File: config.mk
export PLATFORM = asap7
export DESIGN_NAME = serial_frame_rx
export DESIGN_NICKNAME = d
export VERILOG_FILES = /design/src/rtl/serial_frame_rx.sv
export SDC_FILE = /design/constraint.sdc
export NUM_CORES = 1
export LEC_CHECK = 0
export ABC_AREA = 0
export CAP_MARGIN = 0
export CORE_UTILIZATION = 40
export CORNER = BC
export CTS_CLUSTER_DIAMETER = 8
export DETAILED_ROUTE_END_ITERATION = 16
export DONT_BUFFER_PORTS = 1
export PLACE_DENSITY = 0.67
export SLEW_MARGIN = 20
export SYNTH_ARGS = -nofsm -noshare
export SYNTH_HDL_FRONTEND = slang
export SYNTH_SLANG_ARGS = --single-unit
File: constraint.sdc
# times in ps, capacitances in fF
create_clock -name Clk -period 210 [get_ports Clk]
set_clock_uncertainty 15 [all_clocks]
set_input_delay 21 -clock Clk [delete_from_list [all_inputs] [get_ports Clk]]
set_output_delay 21 -clock Clk [all_outputs]
set_load 2 [all_outputs]
File: src/rtl/serial_frame_rx.sv
// Serial frame receiver: start bit, DATA_W data bits MSB first, stop bit.
// Ports: Clk, Reset (sync, high), In/En serial input with bit strobe,
//   DataOut/Valid/Ready one-entry output register, Busy, FrameErr (pulse),
//   Overrun (sticky, cleared by ClrErr).
module serial_frame_rx #(
    parameter int DATA_W = 8
) (
    input  logic              Clk,
    input  logic              Reset,
    input  logic              In,
    input  logic              En,
    input  logic              Ready,
    input  logic              ClrErr,
    output logic [DATA_W-1:0] DataOut,
    output logic              Valid,
    output logic              Busy,
    output logic              FrameErr,
    output logic              Overrun
);

    localparam int CW = (DATA_W > 2) ? $clog2(DATA_W) : 1;

    typedef enum logic [1:0] {
        IDLE,
        DATA,
        STOP
    } state_t;

    state_t            state, state_n;
    logic [CW-1:0]     cnt, cnt_n;
    logic [DATA_W-1:0] sh, sh_n;
    logic              done;
    logic              ferr_n;
    logic              load;
    logic              ovr;

    always_ff @(posedge Clk) begin
        if (Reset) begin
            state <= IDLE;
            cnt   <= '0;
            sh    <= '0;
        end else begin
            state <= state_n;
            cnt   <= cnt_n;
            sh    <= sh_n;
        end
    end

    always_comb begin
        state_n = state;
        cnt_n   = cnt;
        sh_n    = sh;
        done    = 1'b0;
        ferr_n  = 1'b0;
        if (En) begin
            unique case (state)
                IDLE: begin
                    if (!In) begin
                        state_n = DATA;
                        cnt_n   = '0;
                    end
                end
                DATA: begin
                    sh_n  = {sh[DATA_W-2:0], In};
                    cnt_n = cnt + CW'(1);
                    if (cnt == CW'(DATA_W - 1)) begin
                        state_n = STOP;
                    end
                end
                STOP: begin
                    // A low stop bit returns to IDLE; it is never
                    // taken as the start of the next frame.
                    state_n = IDLE;
                    if (In) begin
                        done = 1'b1;
                    end else begin
                        ferr_n = 1'b1;
                    end
                end
                default: begin
                    state_n = IDLE;
                end
            endcase
        end
    end

    // A word completing while the holder is being drained replaces it.
    assign load = done && (!Valid || Ready);
    assign ovr  = done && Valid && !Ready;

    always_ff @(posedge Clk) begin
        if (Reset) begin
            DataOut  <= '0;
            Valid    <= 1'b0;
            FrameErr <= 1'b0;
            Overrun  <= 1'b0;
        end else begin
            FrameErr <= ferr_n;
            if (load) begin
                DataOut <= sh;
                Valid   <= 1'b1;
            end else if (Valid && Ready) begin
                Valid <= 1'b0;
            end
            if (ovr) begin
                Overrun <= 1'b1;
            end else if (ClrErr) begin
                Overrun <= 1'b0;
            end
        end
    end

    assign Busy = (state != IDLE);

endmodule
==> out/metrics.cfg, run 1 <==
[critical_path]
r2r_start=state[0]
cp_data_required_time_ps=227
cp_num_buf_inv=1
max_stage_delay_ps=64
worstPathArrival_ps=196
critPathMaxFanout=9
slowest_stage=DFFHQNx1
startpoint=state[0]
path_cells=NAND2x1 -> OR4x1 -> AOI211x1 -> BUFx2
worstSetupStartpointType=flop
cp_top_family=flip-flops
critPathCaptureType=flop
path_class=flop to flop

[detailed_routing]
wl_m4_microns=19
drt-m2-wl_microns=122
drt_first_pass_iters=2
drc_errors=0
postRouteWirelength_microns=276
vias=1088
avgViaCountPerCell=6.147
drt_iter0_drc=28
wl_m3_microns=121
wire_per_inst_microns=1.559
postRouteAntennaNets=0

[finish]
syn_to_final_growth_pct=8.417
final.fill_count=214
antenna-diode-count=0
fin_nets=136
drive_gt1_share_pct=23.26

[die]
boundaryPins=18
die_h_microns=8.613
initial_core_util_pct=41.32
rows=24
dieArea_sq_um=74.18
die_w_microns=8.613
core_sq_um=42.34

[place]
dp_hpwl_microns=195.1
port_buffers=0
gp_congestion=0.4821

[timing]
relSlewSlack_pct=75.46
setup_viol=0
setup_tns_ps=0
hold_viol=0
fin_crit_ps=178.8
tightest_slew_ps=78.53
maxSlewViolCount=0
hold_slack_ps=3.944
finalCritPeriodShare_pct=85.14
rsz0062_at_grt=false
fmax_mhz=5593

[power_and_ir_drop]
powerDensity_nw_per_um2=15660
power_frac_comb_pct=11.8
pwr-share-seq_pct=62.5
switchingPower_mw=0.08157
p_int_mw=0.2155
power.leakage_nw=9.666
peakVddDrop_uv=2547
swShare_pct=27.46
power_frac_clock_pct=25.7

[synthesis]
synth_warnings=1
synth-adder-area-share_pct=0
syn_inst=123
synth_seq_cells=24
synth_compound_area_share_pct=23.58
synthXorXnorAreaFrac_pct=0
synth_comb_area_leader=simple AND/OR/NAND/NOR gates
syn_nets=129
synth-simple-area-share_pct=23.92
syn_area_per_cell_sq_um=0.1422
synth_cell_types=22
syn_area_sq_um=17.50
yosysSeqAreaShare_pct=40.00

[clock_tree]
cts_tree=done
clkSlewWorstSetupHoldPaths_ps=30
cts_setup_buffers=0
root_buffer=BUFx2
ctsLongestPathBuffers=2
cts_buffers=3
clock-sinks=24
clock_latency_ps=36
htreeDepth=1

[global_routing]
grt_pass1_wl_microns=476
first_global_vias=1046
grt.total_usage_pct=4.865
gr-total-overflow=0
grt_max_degree=21

[min_path]
min_path_type=primary input to flop
hold_start=In

[run_status]
status=finished clean

[flow_run]
drv_cap=0

## cell families (layout without fill, tap and decap cells)
group / after synthesis / in the layout
buf+inv: 32 / 38
simple gates: 41 / 41
flops: 24 / 24
compound gates: 26 / 26
## metrics by stage
stage	setup WS [ps]	power, mW	util (%)	cell area [sq um]	std cells
6_report	31.20	0.2971	44.80	18.97	177
3_5_place_dp	42.91	0.2183	42.05	17.80	161
3_3_place_gp	45.77	0.2179	42.05	17.80	161
4_1_cts	32.25	0.2988	44.80	18.97	177
2_1_floorplan	58.85	0.2273	-	17.50	123
5_1_grt	25.52	0.3066	44.80	18.97	177
## tightest hold or removal path, stage by stage
cell and delay, ps:
BUFx2 10, BUFx2 19, OR4x1 13, INVx1 5
## routing by layer
| metal | global-route usage [%] | part of all wire, % |
|---|---|---|
| M4 | 1.371 | 6.9 |
| M3 | 8.186 | 44 |
| M2 | 11.45 | 44 |
| M6 | 0 | 0 |
| M7 | 0 | 0 |
| M5 | 2.989 | 4.3 |
## synth_stat cells, drive strengths merged
master | number | area [sq um]
NOR2 | 3 | 0.2624
NOR3 | 1 | 0.1604
AND3 | 4 | 0.3499
BUF | 13 | 1.356
AOI211 | 16 | 2.799
INV | 19 | 0.8311
OA21 | 5 | 0.5103
OAI21 | 1 | 0.1166
AND5 | 9 | 1.050
AOI21 | 1 | 0.1166
AND4 | 10 | 1.021
OR3 | 3 | 0.2624
NAND2 | 3 | 0.2624
OR4 | 4 | 0.4082
AND2 | 2 | 0.2333
OR2 | 2 | 0.1750
AOI22 | 1 | 0.1458
OA31 | 2 | 0.4374
DFFHQN | 24 | 6.998
## power groups by stage
stage / sequential, mW / combinational [mW] / clock, mW
2_1_floorplan: 0.190 / 0.0375 / 0
3_3_place_gp: 0.192 / 0.0257 / 0
3_5_place_dp: 0.192 / 0.0259 / 0
4_1_cts: 0.186 / 0.0352 / 0.0780
5_1_grt: 0.186 / 0.0368 / 0.0837
6_report: 0.186 / 0.0351 / 0.0764
## area by class of cell
class                           count  area (sq um)  area share, %
Timing Repair Buffer               15         1.137          5.995
Multi-Input combinational cell     67         8.311          43.81
Clock inverter                      1       0.07290         0.3843
Clock buffer                        3        0.2187          1.153
Sequential cell                    24         6.998          36.89
Inverter                           19        0.8311          4.381
Tap cell                           48         1.400          7.379
## state kept, by name, summed over array words and instances, names as in the netlist
name,count
DataOut,8
sh,8
FrameErr,1
cnt,3
Valid,1
state,2
Overrun,1
## timing repair
action	4_1_cts	5_1_grt
hold endpoints to repair	24	0
hold buffers	12	0
gates resized for setup	0	0
setup endpoints to repair	0	0
## cell usage in the layout, fill, tap and decap left out, drive strengths merged, types with 3 or more instances in the layout
cell    count
AND4       10
OR3         3
NAND2       3
AOI211     16
DFFHQN     24
AND3        4
INV        20
OA21        5
AND5        9
NOR2        3
BUF        18
OR4         4
## path summary, 6_finish.rpt
path / to / slack [ps] / depth (start not counted)
worst min register to register: cnt[2] / 25 / 1
worst min-delay path: FrameErr / 4 / 4
worst max register to register: DataOut[7] / 31 / 4
worst max-delay path: DataOut[7] / 31 / 4
Power figures use the tool's default switching activity.
==> inputs of run 2 (changes only) <==
Settings changed: ABC_AREA 0 to 1.
==> out/metrics.cfg, run 2 <==
[run_status]
status=finished clean

[global_routing]
first_global_vias=1118  ; +6.9%
gr-total-overflow=0  ; unchanged
grt_pass1_wl_microns=445  ; -6.5%
grt.total_usage_pct=4.487  ; -0.38 points
grt_max_degree=23  ; +9.5%

[finish]
syn_to_final_growth_pct=13.39
final_common_cell=AOI21x1
design_area_sq_um=20.50  ; +8.1%
top_regs=DataOut (8), sh (8), cnt (3)
mostFrequentLayoutCells=AOI21x1, DFFHQNx1, INVx1, BUFx2, OAI21x1
antenna-diode-count=0  ; unchanged
fin_nets=158  ; +16%
final.fill_count=213  ; -0.47%
drive_gt1_share_pct=24.50  ; +1.2 points

[synthesis]
synth.most_common_cell=AOI21x1
synth-simple-area-share_pct=20.97  ; -2.9 points
syn_inst=137  ; +11%
synthFlopType=DFFHQNx1
synth_compound_area_share_pct=29.27  ; +5.7 points
syn_area_sq_um=18.08  ; +3.3%
synth_comb_area_leader=compound AO/OA/AOI/OAI gates
async_flop_share_pct=0  ; unchanged
synth.top_cell.area_share_pct=38.71  ; -1.3 points
yosysTopAreaCell=DFFHQNx1
synth_top_cells_by_count=AOI21x1, DFFHQNx1, INVx1
synth-adder-area-share_pct=0  ; unchanged
synth_warnings=1  ; unchanged
syn_area_per_cell_sq_um=0.1320  ; -7.2%
synth_cell_types=22  ; unchanged
yosysSeqAreaShare_pct=38.71  ; -1.3 points
netlist_top_cells_area=DFFHQNx1, AOI21x1, NAND3x1, OAI21x1, INVx1
syn_nets=143  ; +11%
synth_seq_cells=24  ; unchanged
synthXorXnorAreaFrac_pct=0  ; unchanged

[timing]
rsz0062_at_grt=false
relSlewSlack_pct=72.05  ; -3.4 points
finalCritPeriodShare_pct=85.44  ; +0.30 points
hold_viol=0  ; unchanged
fin_crit_ps=179.4  ; +0.6205 ps
setup_viol=0  ; unchanged
tightest_slew_ps=89.44  ; +10.91 ps
maxSlewViolCount=0  ; unchanged
fmax_mhz=5573  ; -0.35%
setup_tns_ps=0  ; unchanged

[critical_path]
path_class=flop to flop
cp_num_buf_inv=3  ; +2
critPathMaxFanout=9  ; unchanged
worstPathArrival_ps=194  ; -2 ps
critPathCaptureType=flop
cp_top_family=flip-flops
path_cells=INVx5 -> NAND2x2 -> NOR2x2 -> INVx6 -> AOI21x1 -> OAI21x1 -> INVx2
cp_data_required_time_ps=224  ; -3 ps
max_stage_delay_ps=63  ; about the same
slowest_stage=DFFHQNx1
worstSetupStartpointType=flop

[die]
die_w_microns=8.722  ; +1.3%
rows=24  ; unchanged
boundaryPins=18  ; unchanged
initial_core_util_pct=41.67  ; +0.34 points
dieArea_sq_um=76.07  ; +2.5%
core_sq_um=43.39  ; +2.5%
die_h_microns=8.722  ; +1.3%

[clock_tree]
htreeDepth=1  ; unchanged
cts_resized=0  ; unchanged
clock-sinks=24  ; unchanged
root_buffer=BUFx2
clkSlewWorstSetupHoldPaths_ps=30  ; about the same
clock_latency_ps=36  ; about the same
cts_tree=done
cts_buffers=3  ; unchanged
ctsLongestPathBuffers=2  ; unchanged
cts_setup_buffers=0  ; unchanged

[detailed_routing]
postRouteWirelength_microns=246  ; -11%
wl_m4_microns=15  ; -21%
postRouteAntennaNets=0  ; unchanged
drt_iter0_drc=63  ; +130%
wl_m3_microns=120  ; -0.83%
drt-m2-wl_microns=101  ; -17%
wire_per_inst_microns=1.236  ; -21%
avgViaCountPerCell=5.467  ; -11%
drt_first_pass_iters=2  ; unchanged
drc_errors=0  ; unchanged
vias=1088  ; unchanged

[power_and_ir_drop]
pwr-share-seq_pct=60.4  ; -2.1 points
powerDensity_nw_per_um2=14690  ; -6.2%
power_frac_clock_pct=27.9  ; +2.2 points
power_frac_comb_pct=11.7  ; about the same
p_int_mw=0.2202  ; +2.2%
power.leakage_nw=11.49  ; +19%
switchingPower_mw=0.08098  ; -0.72%
swShare_pct=26.89  ; -0.57 points
peakVddDrop_uv=3357  ; +32%

[min_path]
min_path_type=primary input to flop

[flow_run]
drv_cap=0  ; unchanged

[place]
dp_hpwl_microns=197.1  ; +1.0%
place_area_sq_um=19.22  ; +7.9%
port_buffers=0  ; unchanged
gp_congestion=0.4834  ; +0.27%

-- run 2: cell types whose count changed after synthesis, moves of 5 or more --
cell,change
AND4x1,-10
INVx2,+5
OAI21x1,+11
NAND3x1,+9
AOI211x1,-15
AOI21x1,+24
AO21x1,+8
AND5x1,-9
INVx1,+5
-- run 2: logic make-up (layout without fill, tap and decap cells) --
| group | count (synthesis) | count (layout) |
|---|---|---|
| and+or+nand+nor | 30 | 30 |
| AOI/OAI and AO/OA | 47 | 47 |
| DFF | 24 | 24 |
| buffers and inverters | 36 | 50 |
-- run 2: timing repair --
item	4_1_cts	5_1_grt
endpoints found under the hold margin	24	0
setup endpoints to repair	0	0
hold buffers	13	0
-- run 2: worst reg2reg max path: cells and delay by family (launching register included) --
family,cells,stage delay (ps)
flops,1,63
simple gates,2,35
buf+inv,3,34
compound gates,2,25
-- run 2: power groups by stage --
| stage | clock network [mW] | logic (mW) | registers (mW) |
|---|---|---|---|
| 2_1_floorplan | 0 | 0.0289 | 0.188 |
| 3_3_place_gp | 0 | 0.0260 | 0.189 |
| 3_5_place_dp | 0 | 0.0263 | 0.189 |
| 4_1_cts | 0.0855 | 0.0352 | 0.182 |
| 5_1_grt | 0.0896 | 0.0368 | 0.182 |
| 6_report | 0.0841 | 0.0351 | 0.182 |
-- run 2: area by class of cell --
| type | count | area [sq um] | area share [%] |
|---|---|---|---|
| multi-input combinational | 77 | 9.083 | 44.31 |
| inverter | 31 | 1.560 | 7.610 |
| tap | 48 | 1.400 | 6.828 |
| sequential | 24 | 6.998 | 34.14 |
| timing repair buffer | 15 | 1.123 | 5.477 |
| clock buffer | 4 | 0.3353 | 1.636 |
-- run 2: path summary, 6_finish.rpt --
path                end      from  slack (ps)  depth (start not counted)
max              cnt[0]  state[0]          31                          7
min          DataOut[0]     Ready           2                          4
max reg2reg      cnt[0]  state[0]          31                          7
min reg2reg       sh[7]     sh[7]          23                          1
-- run 2: per-stage QoR --
step / power [mW] / hold WS [ps] / cells / setup slack, ps / util [%]
after global placement: 0.2148 / 3.080 / 182 / 34.92 / 44.29
after CTS: 0.3027 / 1.353 / 199 / 31.16 / 47.24
final: 0.3012 / 1.533 / 199 / 30.58 / 47.24
after detailed placement: 0.2152 / 3.166 / 182 / 31.74 / 44.29
after global routing: 0.3087 / 2.008 / 199 / 25.12 / 47.24
after floorplan: 0.2173 / 14.23 / 137 / 40.99 / -
-- run 2: per-layer routing --
metal  global-route usage [%]  part of all wire, %  vias to the layer above
M7                          0                    0                        -
M6                          0                    0                        0
M5                      1.571                  3.7                        0
M4                      1.609                  6.1                       11
M3                      9.411                   49                       29
M2                      9.113                   41                      586
M1                          -                    -                      462
==> inputs of run 3 (changes only) <==
Settings changed: CAP_MARGIN 0 to 10, PLACE_DENSITY 0.67 to 0.69.
Clock period 210 ps to 147 ps, I/O delays scaled along.
==> out/metrics.cfg, run 3 (same netlist as run 2, synthesis figures left out) <==
[run_status]
status=finished with violations
violations=negative hold slack, negative setup slack

[timing]
setup_viol=22  ; +22
tightest_slew_ps=49.98  ; -39.46 ps
rsz0062_at_grt=true
setup_tns_ps=-224.2  ; -224.2 ps
finalCritPeriodShare_pct=108.5  ; +23 points
hold_viol=24  ; +24
fmax_mhz=6271  ; +13%
fin_crit_ps=159.5  ; -19.96 ps
relSlewSlack_pct=84.38  ; +12 points
maxSlewViolCount=0  ; unchanged
setup_ws_ps=-12.46  ; -43.04 ps
hold_slack_ps=-45.28  ; -46.81 ps

[critical_path]
path_cells=BUFx3 -> INVx5 -> NAND2x2 -> NOR2x2 -> INVx6 -> BUFx6f -> AOI21x1
worstPathArrival_ps=173  ; -21 ps
worstSetupStartpointType=flop
max_stage_delay_ps=49  ; -14 ps
critPathMaxFanout=6  ; -3
slowest_stage=DFFHQNx2
critPathCaptureType=flop
cp_data_required_time_ps=160  ; -64 ps
path_class=flop to flop

[finish]
drive_gt1_share_pct=27.56  ; +3.1 points
antenna-diode-count=0  ; unchanged
fin_nets=163  ; +3.2%
syn_to_final_growth_pct=17.58
mostFrequentLayoutCells=AOI21x1, INVx1, DFFHQNx1, OAI21x1, BUFx3
final_common_cell=AOI21x1
top_regs=DataOut (8), sh (8), cnt (3)

[place]
gp_congestion=0.4939  ; +2.2%
dp_hpwl_microns=213.9  ; +8.5%
port_buffers=0  ; unchanged

[global_routing]
first_global_vias=1149  ; +2.8%
use_m4_pct=1.823  ; +0.21 points
top_usage_layer=M3
grt_max_degree=23  ; unchanged
grt_use_m3_pct=10.28  ; +0.87 points
gr-total-overflow=0  ; unchanged
grt_pass1_wl_microns=490  ; +10%
grtUsagem2_pct=9.570  ; +0.46 points
grt.total_usage_pct=4.991  ; +0.50 points

[flow_run]
drv_cap=0  ; unchanged

[detailed_routing]
drc_errors=0  ; unchanged
drt_iter0_drc=39  ; -38%
postRouteWirelength_microns=273  ; +11%
postRouteAntennaNets=0  ; unchanged
drt_first_pass_iters=2  ; unchanged
wire_per_inst_microns=1.338  ; +8.3%
vias=1104  ; +1.5%
avgViaCountPerCell=5.412  ; -1.0%

[die]
core_sq_um=43.39  ; unchanged
boundaryPins=18  ; unchanged
dieArea_sq_um=76.07  ; unchanged
rows=24  ; unchanged
initial_core_util_pct=41.67  ; unchanged
die_w_microns=8.722  ; unchanged
die_h_microns=8.722  ; unchanged

[clock_tree]
ctsLongestPathBuffers=2  ; unchanged
root_buffer=BUFx2
clock-sinks=24  ; unchanged
cts_buffers=3  ; unchanged
clock_latency_ps=37  ; about the same
cts_tree=done
clkSlewWorstSetupHoldPaths_ps=31  ; about the same
htreeDepth=1  ; unchanged

[power_and_ir_drop]
peakVddDrop_uv=3718  ; +11%
powerDensity_nw_per_um2=19960  ; +36%
power.leakage_nw=12.86  ; +12%
total_power_mw=0.4243  ; +41%

[min_path]
min_path_type=primary input to flop

## run 3: cell count changes in the layout (fill, tap and decap cells not counted), sizes merged
cell / previous run / this run
BUF: 19 / 22
NOR2: 5 / 6
INV: 31 / 32
## run 3: repair_timing
item | in CTS | in global routing
gates cloned | 1 | 0
hold buffers | 3 | 2
gates resized for setup | 1 | 0
setup endpoints to repair | 22 | 24
pin swaps | 5 | 7
setup buffers | 2 | 0
endpoints found under the hold margin | 24 | 24
## run 3: layer usage
layer,vias up,wire length (microns)
M7,-,0
M6,0,0
M3,33,140
M4,10,22
M1,473,-
M5,0,12
M2,588,97
## run 3: area by class of cell
type                            instances  area (sq um)
Inverter                               31         1.560
Multi-Input combinational cell         78         9.229
Sequential cell                        24         7.013
Timing Repair Buffer                   19         1.764
Fill cell                             204         22.13
Clock buffer                            3        0.2187
Tap cell                               48         1.400
Clock inverter                          1       0.07290
## run 3: critical path: cells and delay by family (launching register included)
kind                   cells  cell delay [ps]
DFF                        1               49
AOI/OAI and AO/OA          1                9
and+or+nand+nor            2               26
buffers and inverters      4               48
## run 3: final timing paths
check	startpoint	endpoint	slack, ps	cells past startpoint
max	state[0]	sh[2]	-12	7
min	Reset	cnt[1]	-45	1
max reg2reg	state[0]	sh[2]	-12	7
min reg2reg	sh[7]	sh[7]	23	1
## run 3: report_power, final
group	internal, mW	total [mW]	switching, mW
sequential	0.253	0.258	0.00554
clock	0.0321	0.113	0.0806
combinational	0.0235	0.0533	0.0298
total	0.308	0.424	0.116
## run 3: metrics by stage
| step | instance area [sq um] | std cells | setup WS, ps | hold slack, ps | utilization, % |
|---|---|---|---|---|---|
| after CTS | 21.11 | 202 | -12.91 | -46.01 | 48.66 |
| after global routing | 21.26 | 204 | -17.45 | -47.46 | 48.99 |
| after floorplan | 18.09 | 137 | -17.27 | 8.495 | - |
| final | 21.26 | 204 | -12.46 | -45.28 | 48.99 |
| after global placement | 20.28 | 192 | -10.30 | -3.143 | 46.74 |
| after detailed placement | 20.28 | 192 | -13.55 | -2.791 | 46.74 |
